--- src/rtl/arq_rx_ctrl_if.sv ---
// Handshake bundle between the demapper/rec_tran/client FIFO side and the
// receive-side ARQ sequencer. The sequencer uses the slave view; whoever
// drives verdicts and acks uses the master view.
interface arq_rx_ctrl_if #(
  parameter int RETRY_W = 4
);
  logic               i_crc_err;
  logic               i_crc_err_valid;
  logic               i_arq_en;
  logic               i_arq_en_valid;
  logic               i_retrans_ack;
  logic               o_retrans_req;
  logic               o_frame_commit;
  logic               o_frame_discard;
  logic               o_fail;
  logic               o_busy;
  logic [RETRY_W-1:0] o_retry_cnt;
  logic [15:0]        o_err_frame_cnt;

  modport master (
    output i_crc_err, i_crc_err_valid, i_arq_en, i_arq_en_valid, i_retrans_ack,
    input  o_retrans_req, o_frame_commit, o_frame_discard, o_fail, o_busy,
           o_retry_cnt, o_err_frame_cnt
  );

  modport slave (
    input  i_crc_err, i_crc_err_valid, i_arq_en, i_arq_en_valid, i_retrans_ack,
    output o_retrans_req, o_frame_commit, o_frame_discard, o_fail, o_busy,
           o_retry_cnt, o_err_frame_cnt
  );
endinterface

--- src/rtl/arq_rx_ctrl.sv ---
// Receive-side ARQ sequencer. Turns each frame's CRC verdict into a commit or
// discard for the client FIFO and, for failed frames with ARQ enabled, runs a
// bounded request / ack / timeout retransmission loop. All outputs registered.
module arq_rx_ctrl #(
  parameter int MAX_RETRY = 3,
  parameter int TIMEOUT   = 20000,
  parameter int RETRY_W   = 4
) (
  input  logic          i_clk,
  input  logic          i_rst,
  arq_rx_ctrl_if.slave  bus
);

  localparam int TMO_W = (TIMEOUT > 1) ? $clog2(TIMEOUT) : 1;

  typedef enum logic [1:0] {S_IDLE, S_REQ, S_WAIT} state_t;

  state_t             state_q, state_d;
  logic               arq_en_q;
  logic [TMO_W-1:0]   tmo_q, tmo_d;
  logic [RETRY_W-1:0] retry_q, retry_d;
  logic [15:0]        err_cnt_q;
  logic               commit_q, discard_q, fail_q, req_q, busy_q;
  logic               commit_d, discard_d, fail_d;

  // A same-cycle enable update takes effect for the verdict in that cycle.
  logic arq_eff, verdict, bad, good, tmo_exp, retry_max;
  assign arq_eff   = bus.i_arq_en_valid ? bus.i_arq_en : arq_en_q;
  assign verdict   = bus.i_crc_err_valid;
  assign bad       = verdict & bus.i_crc_err;
  assign good      = verdict & ~bus.i_crc_err;
  assign tmo_exp   = (state_q == S_WAIT) && (tmo_q == TMO_W'(TIMEOUT - 1));
  assign retry_max = (retry_q == RETRY_W'(MAX_RETRY));

  // State register; reset drops the loop immediately.
  always_ff @(posedge i_clk or negedge i_rst) begin
    if (!i_rst) state_q <= S_IDLE;
    else        state_q <= state_d;
  end

  // Next-state: a verdict in WAIT always takes priority over timeout expiry.
  always_comb begin
    state_d = state_q;
    case (state_q)
      S_IDLE: if (bad && arq_eff) state_d = S_REQ;
      S_REQ:  if (bus.i_retrans_ack) state_d = S_WAIT;
      S_WAIT: begin
        if (good)                      state_d = S_IDLE;
        else if (bad || tmo_exp)       state_d = retry_max ? S_IDLE : S_REQ;
      end
      default: state_d = S_IDLE;
    endcase
  end

  // Output decode: pulses, retry count and timeout counter for the next cycle.
  always_comb begin
    commit_d  = 1'b0;
    discard_d = 1'b0;
    fail_d    = 1'b0;
    retry_d   = retry_q;
    tmo_d     = tmo_q;
    case (state_q)
      S_IDLE: begin
        if (good) commit_d = 1'b1;
        if (bad) begin
          discard_d = 1'b1;
          if (arq_eff) retry_d = RETRY_W'(1);
        end
      end
      S_REQ: begin
        // Verdicts arriving while a request is outstanding belong to stale frames.
        if (verdict) discard_d = 1'b1;
        if (bus.i_retrans_ack) tmo_d = '0;
      end
      S_WAIT: begin
        tmo_d = tmo_q + 1'b1;
        if (good) begin
          commit_d = 1'b1;
          retry_d  = '0;
        end else if (bad || tmo_exp) begin
          discard_d = bad;
          if (retry_max) begin
            fail_d  = 1'b1;
            retry_d = '0;
          end else begin
            retry_d = retry_q + 1'b1;
          end
        end
      end
      default: retry_d = '0;
    endcase
  end

  // Output and bookkeeping registers.
  always_ff @(posedge i_clk or negedge i_rst) begin
    if (!i_rst) begin
      arq_en_q  <= 1'b0;
      tmo_q     <= '0;
      retry_q   <= '0;
      err_cnt_q <= '0;
      commit_q  <= 1'b0;
      discard_q <= 1'b0;
      fail_q    <= 1'b0;
      req_q     <= 1'b0;
      busy_q    <= 1'b0;
    end else begin
      if (bus.i_arq_en_valid) arq_en_q <= bus.i_arq_en;
      if (bad && (err_cnt_q != 16'hFFFF)) err_cnt_q <= err_cnt_q + 16'd1;
      tmo_q     <= tmo_d;
      retry_q   <= retry_d;
      commit_q  <= commit_d;
      discard_q <= discard_d;
      fail_q    <= fail_d;
      req_q     <= (state_d == S_REQ);
      busy_q    <= (state_d != S_IDLE);
    end
  end

  assign bus.o_retrans_req   = req_q;
  assign bus.o_frame_commit  = commit_q;
  assign bus.o_frame_discard = discard_q;
  assign bus.o_fail          = fail_q;
  assign bus.o_busy          = busy_q;
  assign bus.o_retry_cnt     = retry_q;
  assign bus.o_err_frame_cnt = err_cnt_q;

endmodule

--- src/flat_wrapper.sv ---
// flat-port wrapper written by rule: the top's interface ports become plain ports
module arq_rx_ctrl_flat 
#(
  parameter int MAX_RETRY = 3,
  parameter int TIMEOUT   = 20000,
  parameter int RETRY_W   = 4
)
  (i_clk, i_rst, bus_i_crc_err, bus_i_crc_err_valid, bus_i_arq_en, bus_i_arq_en_valid, bus_i_retrans_ack, bus_o_retrans_req, bus_o_frame_commit, bus_o_frame_discard, bus_o_fail, bus_o_busy, bus_o_retry_cnt, bus_o_err_frame_cnt);
  arq_rx_ctrl_if #(.RETRY_W(RETRY_W)) bus_i ();
  input  logic i_clk;
  input  logic i_rst;
  input wire logic [$bits(bus_i.i_crc_err)-1:0] bus_i_crc_err;
  input wire logic [$bits(bus_i.i_crc_err_valid)-1:0] bus_i_crc_err_valid;
  input wire logic [$bits(bus_i.i_arq_en)-1:0] bus_i_arq_en;
  input wire logic [$bits(bus_i.i_arq_en_valid)-1:0] bus_i_arq_en_valid;
  input wire logic [$bits(bus_i.i_retrans_ack)-1:0] bus_i_retrans_ack;
  output wire logic [$bits(bus_i.o_retrans_req)-1:0] bus_o_retrans_req;
  output wire logic [$bits(bus_i.o_frame_commit)-1:0] bus_o_frame_commit;
  output wire logic [$bits(bus_i.o_frame_discard)-1:0] bus_o_frame_discard;
  output wire logic [$bits(bus_i.o_fail)-1:0] bus_o_fail;
  output wire logic [$bits(bus_i.o_busy)-1:0] bus_o_busy;
  output wire logic [$bits(bus_i.o_retry_cnt)-1:0] bus_o_retry_cnt;
  output wire logic [$bits(bus_i.o_err_frame_cnt)-1:0] bus_o_err_frame_cnt;
  assign bus_i.i_crc_err = bus_i_crc_err;
  assign bus_i.i_crc_err_valid = bus_i_crc_err_valid;
  assign bus_i.i_arq_en = bus_i_arq_en;
  assign bus_i.i_arq_en_valid = bus_i_arq_en_valid;
  assign bus_i.i_retrans_ack = bus_i_retrans_ack;
  assign bus_o_retrans_req = bus_i.o_retrans_req;
  assign bus_o_frame_commit = bus_i.o_frame_commit;
  assign bus_o_frame_discard = bus_i.o_frame_discard;
  assign bus_o_fail = bus_i.o_fail;
  assign bus_o_busy = bus_i.o_busy;
  assign bus_o_retry_cnt = bus_i.o_retry_cnt;
  assign bus_o_err_frame_cnt = bus_i.o_err_frame_cnt;
  arq_rx_ctrl #(.MAX_RETRY(MAX_RETRY), .TIMEOUT(TIMEOUT), .RETRY_W(RETRY_W)) u_core (.i_clk(i_clk), .i_rst(i_rst), .bus(bus_i));
endmodule
--- config.mk ---
export PLATFORM = ihp-sg13g2
export DESIGN_NAME = arq_rx_ctrl_flat
export DESIGN_NICKNAME = d
export VERILOG_FILES = /design/src/rtl/arq_rx_ctrl_if.sv /design/src/rtl/arq_rx_ctrl.sv /design/src/flat_wrapper.sv
export SDC_FILE = /design/constraint.sdc
export NUM_CORES = 1
export LEC_CHECK = 0
export ABC_AREA = 1
export BUFFER_PORTS_ARGS = -buffer_cell sg13g2_buf_4
export CAP_MARGIN = 5
export CORE_MARGIN = 22
export CORE_UTILIZATION = 30
export DETAILED_ROUTE_END_ITERATION = 12
export PLACE_DENSITY = 0.52
export SYNTH_ARGS = -nofsm -noshare
export SYNTH_HDL_FRONTEND = slang
export SYNTH_SLANG_ARGS = --single-unit
--- constraint.sdc ---
create_clock -name i_clk -period 2.09 [get_ports i_clk]
set_input_delay 0.418 -clock i_clk [delete_from_list [all_inputs] [get_ports i_clk]]
set_output_delay 0.418 -clock i_clk [all_outputs]
set_load 0.02 [all_outputs]
## Yosys cells after proc, flatten, opt, wreduce, memory -nomap -nowiden

Cells that the tools add are included.

| storage, ports and cells | value |
|---|---|
| word-level logic and storage cells | 63 |
| register bits after elaboration | 43 |
| input bits | 7 |
| output and inout bits | 25 |

| operators by class | value |
|---|---|
| equality and inequality tests | 10 |
| reduce and logical (&&, ||, !) cells | 10 |
| muxes and demuxes | 26 |
| add/subtract/negate cells | 3 |
| bitwise gates (word level) | 4 |

Operator list:

| kind | number |
|---|---|
| case mux 15 bit (2 select lines) | 1 |
| 2-to-1 mux 4 bit | 5 |
| adder 16 x 1 -> 16 bit (second input constant) | 1 |
| != test 16 bit (second input constant) | 1 |
| adder 15 x 1 -> 15 bit (second input constant) | 1 |
| equality test 15 bit (second input constant) | 1 |
| 2-to-1 mux 15 bit | 1 |
| 2-to-1 mux 1 bit | 12 |
| case mux 4 bit (3 select lines) | 1 |
| 2-to-1 mux 2 bit | 4 |
| case mux 2 bit (3 select lines) | 1 |
| adder 4 x 1 -> 4 bit (second input constant) | 1 |
| equality test 2 x 1 -> 1 bit (second input constant) | 2 |
| equality test 4 x 2 -> 1 bit (second input constant) | 1 |
| != test 2 x 1 -> 1 bit (second input constant) | 2 |
| AND reduction 4 bit | 1 |
| nonzero test 2 bit | 2 |
| logical AND 1 bit | 3 |
| != test 3 x 2 -> 1 bit (second input constant) | 1 |
| case mux 1 bit (3 select lines) | 1 |
| AND 1 bit | 2 |
| equality test 2 bit (second input constant) | 1 |
| logical NOT 2 bit | 1 |
| != test 2 bit (second input constant) | 1 |
| 4 further kinds | 5 |

## Longest topological paths before layout

Gate-level depths: netlist of run 1.

| logic depth | value |
|---|---|
| depth after elaboration | 7 |
| gate-level depth with buffers | 12 |
| gate-level depth less buffers | 12 |

## Least setup slack after synthesis of run 1

OpenSTA, ideal clock, no wires.

| timing | value |
|---|---|
| path kind | reg-to-reg |
| from | reg u_core.err_cnt_q[0], in the netlist u_core.bus.o_err_frame_cnt[0] |
| to | reg u_core.err_cnt_q[4], in the netlist u_core.bus.o_err_frame_cnt[4] |
| cell stages (with the launch flop) | 11 |
| data arrival time | 1.584 ns |
| buffers on the path | 1 |
| slack | 0.386 ns |
| cells stage by stage | dfrbpq_1 -> nand2_2 -> nor3_2 -> nand4_1 -> nor3_2 -> nand4_1 -> nor3_2 -> nand3_1 -> buf_4 -> nand3_1 -> nand2_1 |

| between the ends | value |
|---|---|
| word-level cells in the longest chain between the ends | 2 |

RTL lines:

| element | RTL line | RTL |
|---|---|---|
| start: declaration | arq_rx_ctrl.sv:22 | `logic [15:0] err_cnt_q;` |
| start signal: assignment | arq_rx_ctrl.sv:108 | `if (bad && (err_cnt_q != 16'hFFFF)) err_cnt_q <= err_cnt_q + 16'd1;` |
| parallel branches: the longest is 2 deep, another holds adder 16 x 1 -> 16 bit | n/a |  |

Parallel ways; which one is timed is not known.
A chain may end at the register's enable or synchronous reset.

## Worst setup path in the final report of run 1

| timing | value |
|---|---|
| from | reg u_core.err_cnt_q[0], in the netlist u_core.bus.o_err_frame_cnt[0] |
| to | reg u_core.err_cnt_q[11], in the netlist u_core.bus.o_err_frame_cnt[11] |

The elaborated chain is that of the path after synthesis.

==> results of run 1 <==
==> report_power, final <==
group	internal (mW)	total (mW)	switching (mW)
Sequential	1.23	1.29	0.0618
Clock	0.167	0.358	0.191
Combinational	0.150	0.332	0.182
==> how the worst min path moves through the flow <==
stage               slack [ps]                   endpoint  cells past startpoint       startpoint
floorplan                  260            u_core.tmo_q[3]                      1  u_core.tmo_q[3]
global route               310  u_core.bus.o_frame_commit                      2    bus_i_crc_err
CTS                        290            u_core.tmo_q[9]                      1  u_core.tmo_q[9]
global placement           280            u_core.tmo_q[9]                      1  u_core.tmo_q[9]
finish                     290            u_core.tmo_q[9]                      1  u_core.tmo_q[9]
detailed placement         280            u_core.tmo_q[9]                      1  u_core.tmo_q[9]
==> metal layers <==
| metal | track usage | up-vias | share of wire |
|---|---|---|---|
| Metal1 | - | 980 | - |
| Metal2 | 0.1006 | 798 | 0.56 |
| Metal3 | 0.06647 | 6 | 0.44 |
| Metal4 | 0 | 0 | 0.0040 |
| Metal5 | 0 | - | 0 |
==> metrics by stage <==
stage | power (mW) | hold slack [ps] | cells | cell area (um^2)
3_3_place_gp | 1.642 | 275.7 | 292 | 4380
3_5_place_dp | 1.644 | 276.7 | 292 | 4380
4_1_cts | 2.006 | 290.2 | 307 | 4543
5_1_grt | 2.080 | 309.5 | 308 | 4552
2_1_floorplan | 1.486 | 257.1 | 248 | 3866
6_report | 1.978 | 286.7 | 308 | 4552
==> flip-flops by register name, summed over array words and instances (netlist names) <==
signal,count
u_core.bus.o_retrans_req,1
u_core.bus.o_err_frame_cnt,16
u_core.state_q,1
u_core.bus.o_retry_cnt,4
u_core.bus.o_fail,1
u_core.bus.o_frame_commit,1
u_core.tmo_q,15
u_core.arq_en_q,1
u_core.bus.o_frame_discard,1
u_core.bus.o_busy,1
==> timing repair <==
| item | 4_1_cts | 5_1_grt |
|---|---|---|
| hold buffers | 0 | 0 |
| setup buffers | 0 | 1 |
| resized for setup | 0 | 1 |
| setup endpoints to repair | 0 | 8 |
==> cell families after synthesis <==
group                  synth area share
AO/OA/AOI/OAI                   0.08541
buffers and inverters           0.05256
XOR/XNOR                        0.03379
multiplexers                   0.004693
AND/OR/NAND/NOR                  0.2914
flip-flops                       0.5321
==> Yosys cell counts, drive strengths merged <==
master   n  area share
and3     2      0.0066
nand2   42       0.081
nor4     1      0.0028
o21ai   12       0.028
dfrbpq  42        0.53
xor2     3       0.011
a21oi   23       0.054
mux2     1      0.0047
inv     24       0.035
xnor2    6       0.023
nor2b    9       0.021
buf      5       0.017
nor3    13       0.036
nor2    18       0.034
nand3   38       0.089
nand2b   3      0.0070
a21o     1      0.0033
nand4    5       0.014
==> final cells by class <==
cell class	instances	share of cell area
sequential	42	0.4520
timing repair buffer	50	0.1295
inverter	24	0.02989
multi-input combinational	177	0.3527
clock buffer	9	0.02870
clock inverter	6	0.007174
==> results_tabular.tex, run 1 <==
\begin{tabular}{lr}
\hline
Metric & Value \\
\hline
\multicolumn{2}{l}{\textbf{Yosys}} \\
Post-synthesis cell area & 3866 um\^{}2 \\
Post-synthesis register bit count & 42 \\
Synthesis warning total & 1 \\
Cells after Synth & around 250 \\
Post-Syn Area per Cell & 15.59 um\^{}2 \\
Net count after synthesis & between 200 and 300 \\
Post-synth cell types & 23 \\
Sequential fraction of the synthesis area & 0.5321 \\
\multicolumn{2}{l}{\textbf{Power and ir drop}} \\
Worst voltage drop across the vdd grid & 0.003127 V \\
Pwr dens & roughly 430 nW/um\^{}2 \\
Leak & 509.1 nW \\
\multicolumn{2}{l}{\textbf{Finish}} \\
Share of cells above drive strength 1 & 0.1526 \\
Post-synthesis to final-layout area growth & 17.74\% \\
Final net count & roughly 310 \\
Commonest cells after routing, fill and taps aside & dfrbpq\_1, nand2\_1, buf\_4, nand3\_1, inv\_1 \\
Area of all sequential standard cells & about 2100 um\^{}2 \\
Number of antenna diodes & 0 \\
Multi-input gate area in the final layout & about 1600 um\^{}2 \\
Total of fill cells in the finished design & 810 \\
Util after Layout & 0.3666 \\
Leading cell type in the layout, fill and taps excluded & dfrbpq\_1 \\
\multicolumn{2}{l}{\textbf{CTS}} \\
Total clock buffers created by CTS & 9 \\
H-tree depth & 3 \\
Total clock sinks & 42 \\
Cell at the root of the clock tree & buf\_4 \\
Clock tree from TritonCTS & done \\
Longest Clk Path Bufs & 2 \\
Reg clk slew, reported paths & $\sim$50 ps \\
Clock latency on the worst-skew pair & around 230 ps \\
\multicolumn{2}{l}{\textbf{Placed design}} \\
HPWL after detailed placement & roughly 5400 um \\
PortBufs & 31 \\
Routability Congestion & around 0.47 \\
Setup Slack @ Placement & 179.0 ps \\
\multicolumn{2}{l}{\textbf{Timing}} \\
Finish-stage setup viols & 0 \\
Relative slew slack & 0.8934 \\
Slew at the pin with the worst max-slew slack & about 270 ps \\
Aggregate negative setup slack & 0 ps \\
Minimum clock period & 1823 ps \\
Max-fanout violation count & 0 \\
RSZ-0062 raised after global routing & no \\
Max Slew Vio Count & 0 \\
Maximum clock skew at final layout & just under 5 ps \\
Final worst setup slack & around 270 ps \\
Ratio of final minimum period to clock period & 0.8723 \\
Final hold violation count & 0 \\
Maximum clock frequency & roughly 550 MHz \\
\multicolumn{2}{l}{\textbf{GRT}} \\
Number of antenna violations at the first check in global routing & 0 \\
Number of global-route vias before repair & roughly 1,900 \\
Global-route wire length before repair & between 10,000 and 15,000 um \\
Remaining Overflow, GRT & 0 \\
GRT Resource Usage Total & 0.04076 \\
Maximum number of pins on one net before global-route repair & 9 \\
\multicolumn{2}{l}{\textbf{Detailed routing}} \\
Routed length per instance & 22.64 um \\
Via count normalized by instance count & $\sim$5.8 \\
Metal3 Routed Length & 3073 um \\
Metal2 layer wirelength in the final routing & $\sim$3900 um \\
Residual antenna-violating net count after detailed routing & 0 \\
Detailed-route wire length & between 6000 and 7000 um \\
DRC viols & 0 \\
Via count & 1,784 \\
Number of iterations in the first detailed-routing pass & 4 \\
Drt initial violations & 70 \\
Routed length on Metal4 & roughly 28 um \\
\multicolumn{2}{l}{\textbf{Flow run}} \\
Max-cap violation count & 0 \\
\multicolumn{2}{l}{\textbf{Setup path}} \\
Family with the most delay on the worst path & simple AND/OR/NAND/NOR gates \\
Type of the setup path with the least slack & register to register \\
Setup crit start kind & register \\
Slowest stage delay, CP & roughly 240 ps \\
Worst Path Required & 2200 ps \\
Endpoint class of the critical path & register \\
Worst endpoint data arrival time & $\sim$1900 ps \\
Critical Path End & u\_core.bus.o\_err\_frame\_cnt[11] \\
WP depth & 11 \\
Critical Path Start & u\_core.bus.o\_err\_frame\_cnt[0] \\
Cell with the largest stage delay on the worst path & dfrbpq\_1 \\
Largest fanout of any net on the critical path & 8 \\
Worst-path cell chain & nand2\_2 > nor3\_2 > nand4\_1 > nor3\_2 > nand4\_1 > nor2\_1 > nand3\_1 > nand2\_2 > buf\_2 > nand3\_1 > nand2\_1 \\
Depth of the worst register-to-register path & 11 \\
Critical R2R Capture & u\_core.bus.o\_err\_frame\_cnt[11] \\
Reg-to-Reg Start & u\_core.bus.o\_err\_frame\_cnt[0] \\
Critical path buffer and inverter count & 1 \\
Setup slack on the worst flop-to-flop path & $\sim$270 ps \\
\multicolumn{2}{l}{\textbf{Floorplanning}} \\
Placeable core region & $\sim$12,000 um\^{}2 \\
Count of standard-cell rows & 29 \\
Number of placed I/O pins & 32 \\
Vertical extent of the die & between 150 and 200 um \\
Number of tap cells inserted & 0 \\
Horizontal die dimension & roughly 160 um \\
Starting utilization of the core area & 0.3114 \\
Floorplan die area & 24,810 um\^{}2 \\
\multicolumn{2}{l}{\textbf{Run status}} \\
Result of the run & complete, no violations \\
\multicolumn{2}{l}{\textbf{Worst hold path}} \\
Worst min path class & register to register \\
\hline
\end{tabular}
No activity file was read; power rests on OpenSTA's default activity.
==> inputs of run 2 (changes only) <==
--- a/config.mk
+++ b/config.mk
@@ -10,8 +10,11 @@
 export CAP_MARGIN = 5
 export CORE_MARGIN = 22
 export CORE_UTILIZATION = 30
+export CTS_CLUSTER_SIZE = 5
 export DETAILED_ROUTE_END_ITERATION = 12
 export PLACE_DENSITY = 0.52
+export RECOVER_POWER = 50
+export SETUP_SLACK_MARGIN = 0.1
 export SYNTH_ARGS = -nofsm -noshare
 export SYNTH_HDL_FRONTEND = slang
 export SYNTH_SLANG_ARGS = --single-unit
==> results_tabular.tex, run 2 (synthesized netlist as in run 1, its figures left out) <==
\begin{tabular}{lr}
\hline
Metric & Value \\
\hline
\multicolumn{2}{l}{\textbf{Finish}} \\
Final net count & 315 (+1.3\%) \\
Total of fill cells in the finished design & 816 (+0.74\%) \\
Multi-input gate area in the final layout & 1606 um\^{}2 (unchanged) \\
Number of antenna diodes & 0 (unchanged) \\
Leading cell type in the layout, fill and taps excluded & dfrbpq\_1 \\
Commonest cells after routing, fill and taps aside & dfrbpq\_1, nand2\_1, nand3\_1, buf\_1 \\
Flip-flop count of the largest register, all copies and words added & 16 (unchanged) \\
Util after Layout & 0.3637 (-0.002922) \\
Post-Layout Inst Area & 4516 um\^{}2 (-0.80\%) \\
Area of all sequential standard cells & 2058 um\^{}2 (unchanged) \\
Cell Count, Final, Fillers Out & 312 (+1.3\%) \\
Post-synthesis to final-layout area growth & 16.80\% \\
Share of cells above drive strength 1 & 0.1154 (-0.03721) \\
\multicolumn{2}{l}{\textbf{Worst hold path}} \\
Worst min path class & register to register \\
\multicolumn{2}{l}{\textbf{Timing}} \\
Final hold violation count & 0 (unchanged) \\
Finish-stage setup viols & 0 (unchanged) \\
Maximum clock frequency & 574.9 MHz (+4.8\%) \\
RSZ-0062 raised after global routing & no \\
Minimum clock period & 1740 ps (-83.56 ps) \\
Max Slew Vio Count & 0 (unchanged) \\
Max-fanout violation count & 0 (unchanged) \\
Worst Hold Slack & 286.6 ps (-0.05800 ps) \\
Aggregate negative setup slack & 0 ps (unchanged) \\
Relative slew slack & 0.8934 (about the same) \\
Final worst setup slack & 350.4 ps (+83.56 ps) \\
Maximum clock skew at final layout & 5.365 ps (+0.5396 ps) \\
Ratio of final minimum period to clock period & 0.8323 (-0.03998) \\
Slew at the pin with the worst max-slew slack & 267.3 ps (-0.01645 ps) \\
\multicolumn{2}{l}{\textbf{GRT}} \\
Maximum number of pins on one net before global-route repair & 9 (unchanged) \\
Number of antenna violations at the first check in global routing & 0 (unchanged) \\
GRT Resource Usage Total & 0.04076 (unchanged) \\
Remaining Overflow, GRT & 0 (unchanged) \\
Number of global-route vias before repair & 1,871 (unchanged) \\
Global-route wire length before repair & 11,250 um (unchanged) \\
\multicolumn{2}{l}{\textbf{Floorplanning}} \\
Number of placed I/O pins & 32 (unchanged) \\
Floorplan die area & 24,810 um\^{}2 (unchanged) \\
Starting utilization of the core area & 0.3114 (unchanged) \\
Vertical extent of the die & 157.5 um (unchanged) \\
Count of standard-cell rows & 29 (unchanged) \\
Horizontal die dimension & 157.5 um (unchanged) \\
Number of tap cells inserted & 0 (unchanged) \\
Placeable core region & 12,420 um\^{}2 (unchanged) \\
\multicolumn{2}{l}{\textbf{Detailed routing}} \\
Drt initial violations & 56 (-20\%) \\
DRC viols & 0 (unchanged) \\
Detailed-route wire length & 7036 um (+0.90\%) \\
Via count normalized by instance count & 5.776 (-0.29\%) \\
Via count & 1,802 (+1.0\%) \\
Routed length per instance & 22.55 um (-0.39\%) \\
Residual antenna-violating net count after detailed routing & 0 (unchanged) \\
Number of iterations in the first detailed-routing pass & 4 (unchanged) \\
\multicolumn{2}{l}{\textbf{Setup path}} \\
Largest fanout of any net on the critical path & 8 (unchanged) \\
Worst-path cell chain & nand2\_2 > nor3\_2 > nand4\_1 > nor3\_2 > nand4\_1 > nor2\_1 > nand3\_1 > nand2\_2 > buf\_2 > nand3\_1 > nand2\_1 \\
Critical Path End & u\_core.bus.o\_err\_frame\_cnt[11] \\
Setup crit start kind & register \\
Depth of the worst register-to-register path & 11 (unchanged) \\
Family with the most delay on the worst path & simple AND/OR/NAND/NOR gates \\
Critical path buffer and inverter count & 1 (unchanged) \\
Type of the setup path with the least slack & register to register \\
Worst endpoint data arrival time & 1850 ps (-80 ps) \\
Setup slack on the worst flop-to-flop path & 350 ps (+80 ps) \\
Reg-to-Reg Start & u\_core.bus.o\_err\_frame\_cnt[0] \\
Critical Path Start & u\_core.bus.o\_err\_frame\_cnt[0] \\
Slowest stage delay, CP & 240 ps (about the same) \\
WP depth & 11 (unchanged) \\
Critical R2R Capture & u\_core.bus.o\_err\_frame\_cnt[11] \\
Worst Path Required & 2200 ps (about the same) \\
Cell with the largest stage delay on the worst path & dfrbpq\_1 \\
Endpoint class of the critical path & register \\
\multicolumn{2}{l}{\textbf{Power and ir drop}} \\
Proportion of power drawn by combinational gates & 0.160 (-0.008) \\
Switching pwr & 433.6 uW (-0.33\%) \\
PnR Total Power & 1.958 mW (-1.0\%) \\
Internal portion of total power & 1.524 mW (-1.2\%) \\
Leak & 509.1 nW (about the same) \\
Worst voltage drop across the vdd grid & 0.003223 V (+3.1\%) \\
Clock power frac & 0.183 (+0.002) \\
Proportion of power drawn by flip-flops and latches & 0.657 (+0.006) \\
Pwr dens & 433.6 nW/um\^{}2 (-0.21\%) \\
Net Sw Frac & 0.2215 (+0.001511) \\
\multicolumn{2}{l}{\textbf{Placed design}} \\
HPWL after detailed placement & 5370 um (unchanged) \\
Routability Congestion & 0.4656 (unchanged) \\
Setup Slack @ Placement & 179.0 ps (unchanged) \\
Post-DP Area & 4380 um\^{}2 (unchanged) \\
Number of placed cells counting well taps & 292 (unchanged) \\
PortBufs & 31 (unchanged) \\
\multicolumn{2}{l}{\textbf{CTS}} \\
Reg clk slew, reported paths & 50 ps (about the same) \\
H-tree depth & 3 (unchanged) \\
Clock tree from TritonCTS & done \\
Post-cts hold buffer count & 0 (unchanged) \\
Total clock buffers created by CTS & 9 (unchanged) \\
Cell at the root of the clock tree & buf\_4 \\
Longest Clk Path Bufs & 2 (unchanged) \\
Total clock sinks & 42 (unchanged) \\
Clock latency on the worst-skew pair & 230 ps (about the same) \\
\multicolumn{2}{l}{\textbf{Run status}} \\
Result of the run & complete, no violations \\
\multicolumn{2}{l}{\textbf{Flow run}} \\
Max-cap violation count & 0 (unchanged) \\
\hline
\end{tabular}
run 2: changes by cell type in the layout (fill, tap and decap cells not counted), sizes merged:
cell	change
dlygate4sd2	+2
buf	+2
run 2: how the worst min path moves through the flow:
stage                                 to  depth (start not counted)       startpoint  slack (ps)
6_report                 u_core.tmo_q[9]                          1  u_core.tmo_q[9]         290
3_3_place_gp             u_core.tmo_q[9]                          1  u_core.tmo_q[9]         280
3_5_place_dp             u_core.tmo_q[9]                          1  u_core.tmo_q[9]         280
5_1_grt        u_core.bus.o_frame_commit                          2    bus_i_crc_err         310
2_1_floorplan            u_core.tmo_q[3]                          1  u_core.tmo_q[3]         260
4_1_cts                  u_core.tmo_q[9]                          1  u_core.tmo_q[9]         290
run 2: worst reg2reg max path, delay by kind of cell (launching register included):
kind                   cells  stage delay [ps]
and+or+nand+nor           10             1230
buffers and inverters      1              150
DFF                        1              240
run 2: cell type report:
cell class / count / area share
Multi-Input combinational cell: 177 / 0.3556
Clock inverter: 6 / 0.007232
Clock buffer: 9 / 0.02893
Sequential cell: 42 / 0.4556
Timing Repair Buffer: 54 / 0.1225
Inverter: 24 / 0.03013
run 2: power by group through the flow:
stage	clock, mW	sequential (mW)	combinational, mW
after floorplan	0	1.33	0.156
after global placement	0	1.30	0.338
after detailed placement	0	1.30	0.340
after CTS	0.376	1.29	0.341
after global routing	0.406	1.30	0.356
final	0.358	1.29	0.314
run 2: timing repair:
item / CTS / global route
endpoints found under the setup margin: 0 / 14
resized for setup: 0 / 1
endpoints found under the hold margin: 0 / 0
setup buffers: 0 / 5
run 2: layer usage:
layer	vias up	GRT usage	wire length [um]
Metal3	7	0.06647	3101
Metal4	0	0	26
Metal1	988	-	-
Metal2	807	0.1006	3908
Metal5	-	0	0
==> inputs of run 3 (changes only) <==
--- a/config.mk
+++ b/config.mk
@@ -5,7 +5,7 @@
 export SDC_FILE = /design/constraint.sdc
 export NUM_CORES = 1
 export LEC_CHECK = 0
-export ABC_AREA = 1
+export ABC_AREA = 0
 export BUFFER_PORTS_ARGS = -buffer_cell sg13g2_buf_4
 export CAP_MARGIN = 5
 export CORE_MARGIN = 22
==> constraint.sdc (replaced) <==
create_clock -name i_clk -period 1.7 [get_ports i_clk]
set_input_delay 0.34 -clock i_clk [delete_from_list [all_inputs] [get_ports i_clk]]
set_output_delay 0.34 -clock i_clk [all_outputs]
set_load 0.02 [all_outputs]
==> results_tabular.tex, run 3 <==
\begin{tabular}{lr}
\hline
Metric & Value \\
\hline
\multicolumn{2}{l}{\textbf{Yosys}} \\
Yosys top cell area share & 0.5581 (+0.02595) \\
Post-synth cell types & 31 (+35\%) \\
Post-Syn Area per Cell & 17.56 um\^{}2 (+13\%) \\
Top-count cell post-synth & dfrbpq\_1 \\
Post-synthesis cell area & 3687 um\^{}2 (-4.6\%) \\
Sequential fraction of the synthesis area & 0.5581 (+0.02595) \\
Synth area leaders & dfrbpq\_1, nand3\_1, o21ai\_1, nand2\_1, a21oi\_1 \\
Top flip-flop cell by instance count after synthesis & dfrbpq\_1 \\
Post-synthesis register bit count & 42 (unchanged) \\
Most frequent cells after synthesis & dfrbpq\_1, nand3\_1, o21ai\_1 \\
Net count after synthesis & 217 (-15\%) \\
Synthesis warning total & 1 (unchanged) \\
Top cell type by total area after synthesis & dfrbpq\_1 \\
Cells after Synth & 210 (-15\%) \\
\multicolumn{2}{l}{\textbf{Timing}} \\
Max-fanout violation count & 0 (unchanged) \\
Relative slew slack & 0.8734 (-0.02000) \\
RSZ-0062 raised after global routing & no \\
Slew at the pin with the worst max-slew slack & 317.5 ps (+50.14 ps) \\
Finish-stage setup viols & 0 (unchanged) \\
Aggregate negative setup slack & 0 ps (unchanged) \\
Final hold violation count & 0 (unchanged) \\
Worst Hold Slack & 276.2 ps (-10.40 ps) \\
Minimum clock period & 1283 ps (-456.8 ps) \\
Final worst setup slack & 417.3 ps (+66.85 ps) \\
Max Slew Vio Count & 0 (unchanged) \\
Maximum clock frequency & 779.6 MHz (+36\%) \\
Ratio of final minimum period to clock period & 0.7545 (-0.07779) \\
Maximum clock skew at final layout & 4.941 ps (-0.4243 ps) \\
\multicolumn{2}{l}{\textbf{Finish}} \\
Area of all sequential standard cells & 2058 um\^{}2 (unchanged) \\
Final net count & 266 (-16\%) \\
Multi-input gate area in the final layout & 1553 um\^{}2 (-3.3\%) \\
Post-synthesis to final-layout area growth & 15.80\% \\
Util after Layout & 0.3528 (-0.01090) \\
Cell Count, Final, Fillers Out & 263 (-16\%) \\
Commonest cells after routing, fill and taps aside & dfrbpq\_1, buf\_4, buf\_1, nand3\_1, o21ai\_1 \\
Flip-flop count of the largest register, all copies and words added & 16 (unchanged) \\
Number of antenna diodes & 0 (unchanged) \\
Post-Layout Inst Area & 4269 um\^{}2 (-5.5\%) \\
Leading cell type in the layout, fill and taps excluded & dfrbpq\_1 \\
Share of cells above drive strength 1 & 0.1255 (+0.01009) \\
Total of fill cells in the finished design & 790 (-3.2\%) \\
\multicolumn{2}{l}{\textbf{CTS}} \\
Count of buffers added by post-CTS timing repair for setup & 0 (unchanged) \\
Cell at the root of the clock tree & buf\_4 \\
Total clock sinks & 42 (unchanged) \\
Total clock buffers created by CTS & 9 (unchanged) \\
Clock tree from TritonCTS & done \\
Number of instances resized during post-cts repair & 0 (unchanged) \\
Reg clk slew, reported paths & 50 ps (about the same) \\
Longest Clk Path Bufs & 2 (unchanged) \\
H-tree depth & 3 (unchanged) \\
Post-cts hold buffer count & 0 (unchanged) \\
Clock latency on the worst-skew pair & 230 ps (about the same) \\
\multicolumn{2}{l}{\textbf{Setup path}} \\
Slowest stage delay, CP & 290 ps (+50 ps) \\
Worst Path Required & 1820 ps (-380 ps) \\
Critical Path Start & u\_core.tmo\_q[12] \\
Setup crit start kind & register \\
Endpoint class of the critical path & register \\
Setup slack on the worst flop-to-flop path & 420 ps (+70 ps) \\
Largest fanout of any net on the critical path & 6 (-2) \\
Reg-to-Reg Start & u\_core.tmo\_q[12] \\
Critical path buffer and inverter count & 0 (-1) \\
Cell with the largest stage delay on the worst path & o21ai\_1 \\
Worst endpoint data arrival time & 1400 ps (-450 ps) \\
Type of the setup path with the least slack & register to register \\
Worst-path cell chain & or4\_1 > or4\_1 > o21ai\_1 > and2\_1 > o21ai\_1 \\
Family with the most delay on the worst path & simple AND/OR/NAND/NOR gates \\
\multicolumn{2}{l}{\textbf{GRT}} \\
Global-route wire length before repair & 10,420 um (-7.4\%) \\
Remaining Overflow, GRT & 0 (unchanged) \\
GRT Resource Usage Total & 0.03883 (-0.001924) \\
Number of antenna violations at the first check in global routing & 0 (unchanged) \\
Global Route Metal3 Usage & 0.06223 (-0.004249) \\
Layer with the highest usage & Metal2 \\
Metal4 global-route usage & 0 (unchanged) \\
Number of global-route vias before repair & 1,692 (-9.6\%) \\
Maximum number of pins on one net before global-route repair & 9 (unchanged) \\
Metal2 track utilization from global routing & 0.09730 (-0.003265) \\
\multicolumn{2}{l}{\textbf{Floorplanning}} \\
Horizontal die dimension & 154.9 um (-1.7\%) \\
Count of standard-cell rows & 29 (unchanged) \\
Placeable core region & 12,100 um\^{}2 (-2.5\%) \\
Vertical extent of the die & 154.9 um (-1.7\%) \\
Number of placed I/O pins & 32 (unchanged) \\
Starting utilization of the core area & 0.3046 (-0.006720) \\
Number of tap cells inserted & 0 (unchanged) \\
Floorplan die area & 23,980 um\^{}2 (-3.4\%) \\
\multicolumn{2}{l}{\textbf{Power and ir drop}} \\
PnR Total Power & 2.559 mW (+31\%) \\
Leak & 505.5 nW (-0.69\%) \\
Pwr dens & 599.4 nW/um\^{}2 (+38\%) \\
Worst voltage drop across the vdd grid & 0.003278 V (+1.7\%) \\
\multicolumn{2}{l}{\textbf{Placed design}} \\
HPWL after detailed placement & 4954 um (-7.7\%) \\
Setup Slack @ Placement & 242.5 ps (+63.44 ps) \\
PortBufs & 31 (unchanged) \\
Post-DP Area & 4186 um\^{}2 (-4.4\%) \\
Routability Congestion & 0.4744 (+1.9\%) \\
Number of placed cells counting well taps & 248 (-15\%) \\
\multicolumn{2}{l}{\textbf{Worst hold path}} \\
Beginning of the worst hold path & bus\_i\_crc\_err\_valid \\
Worst min path class & primary input to register \\
\multicolumn{2}{l}{\textbf{Flow run}} \\
Max-cap violation count & 0 (unchanged) \\
\multicolumn{2}{l}{\textbf{Detailed routing}} \\
Via count normalized by instance count & 6.224 (+7.8\%) \\
Drt initial violations & 87 (+55\%) \\
Via count & 1,637 (-9.2\%) \\
Routed length per instance & 24.67 um (+9.4\%) \\
Detailed-route wire length & 6489 um (-7.8\%) \\
DRC viols & 0 (unchanged) \\
Number of iterations in the first detailed-routing pass & 4 (unchanged) \\
Residual antenna-violating net count after detailed routing & 0 (unchanged) \\
\multicolumn{2}{l}{\textbf{Run status}} \\
Result of the run & complete, no violations \\
\hline
\end{tabular}
run 3: power breakdown:
group          total [mW]  switching, mW  internal, mW
clock               0.444          0.238         0.205
sequential           1.70          0.125          1.58
combinational       0.413          0.229         0.185
total                2.56          0.592          1.97
run 3: final cells by class:
class,instances,area share
clock inverters,6,0.007650
repair buffers,42,0.1071
flip-flops and latches,42,0.4819
inverters,7,0.008925
multi-input cells,157,0.3638
clock buffers,9,0.03060
run 3: worst paths after layout:
check | cells after the start | endpoint
setup reg to reg | 5 | u_core.bus.o_retry_cnt[3]
min in group asynchronous | 1 | u_core.bus.o_err_frame_cnt[9]
hold reg to reg | 1 | u_core.tmo_q[3]
setup / recovery | 5 | u_core.bus.o_retry_cnt[3]
hold / removal | 3 | u_core.bus.o_frame_discard
max in group asynchronous | 3 | u_core.tmo_q[0]
run 3: per-layer routing:
| layer | wire length, um | vias up |
|---|---|---|
| Metal1 | - | 888 |
| Metal2 | 3493 | 737 |
| Metal3 | 2932 | 12 |
| Metal4 | 64 | 0 |
| Metal5 | 0 | - |
run 3: cells by family after synthesis:
kind of cell	count (synthesis)	synth area share
buf+inv	11	0.02067
mux	2	0.009843
simple gates	106	0.2731
xor+xnor	7	0.02756
compound gates	42	0.1107
flops	42	0.5581
run 3: tightest hold or removal path, stage by stage:
cell and delay [ps]:
buf_4 70, inv_1 30, a21oi_1 30
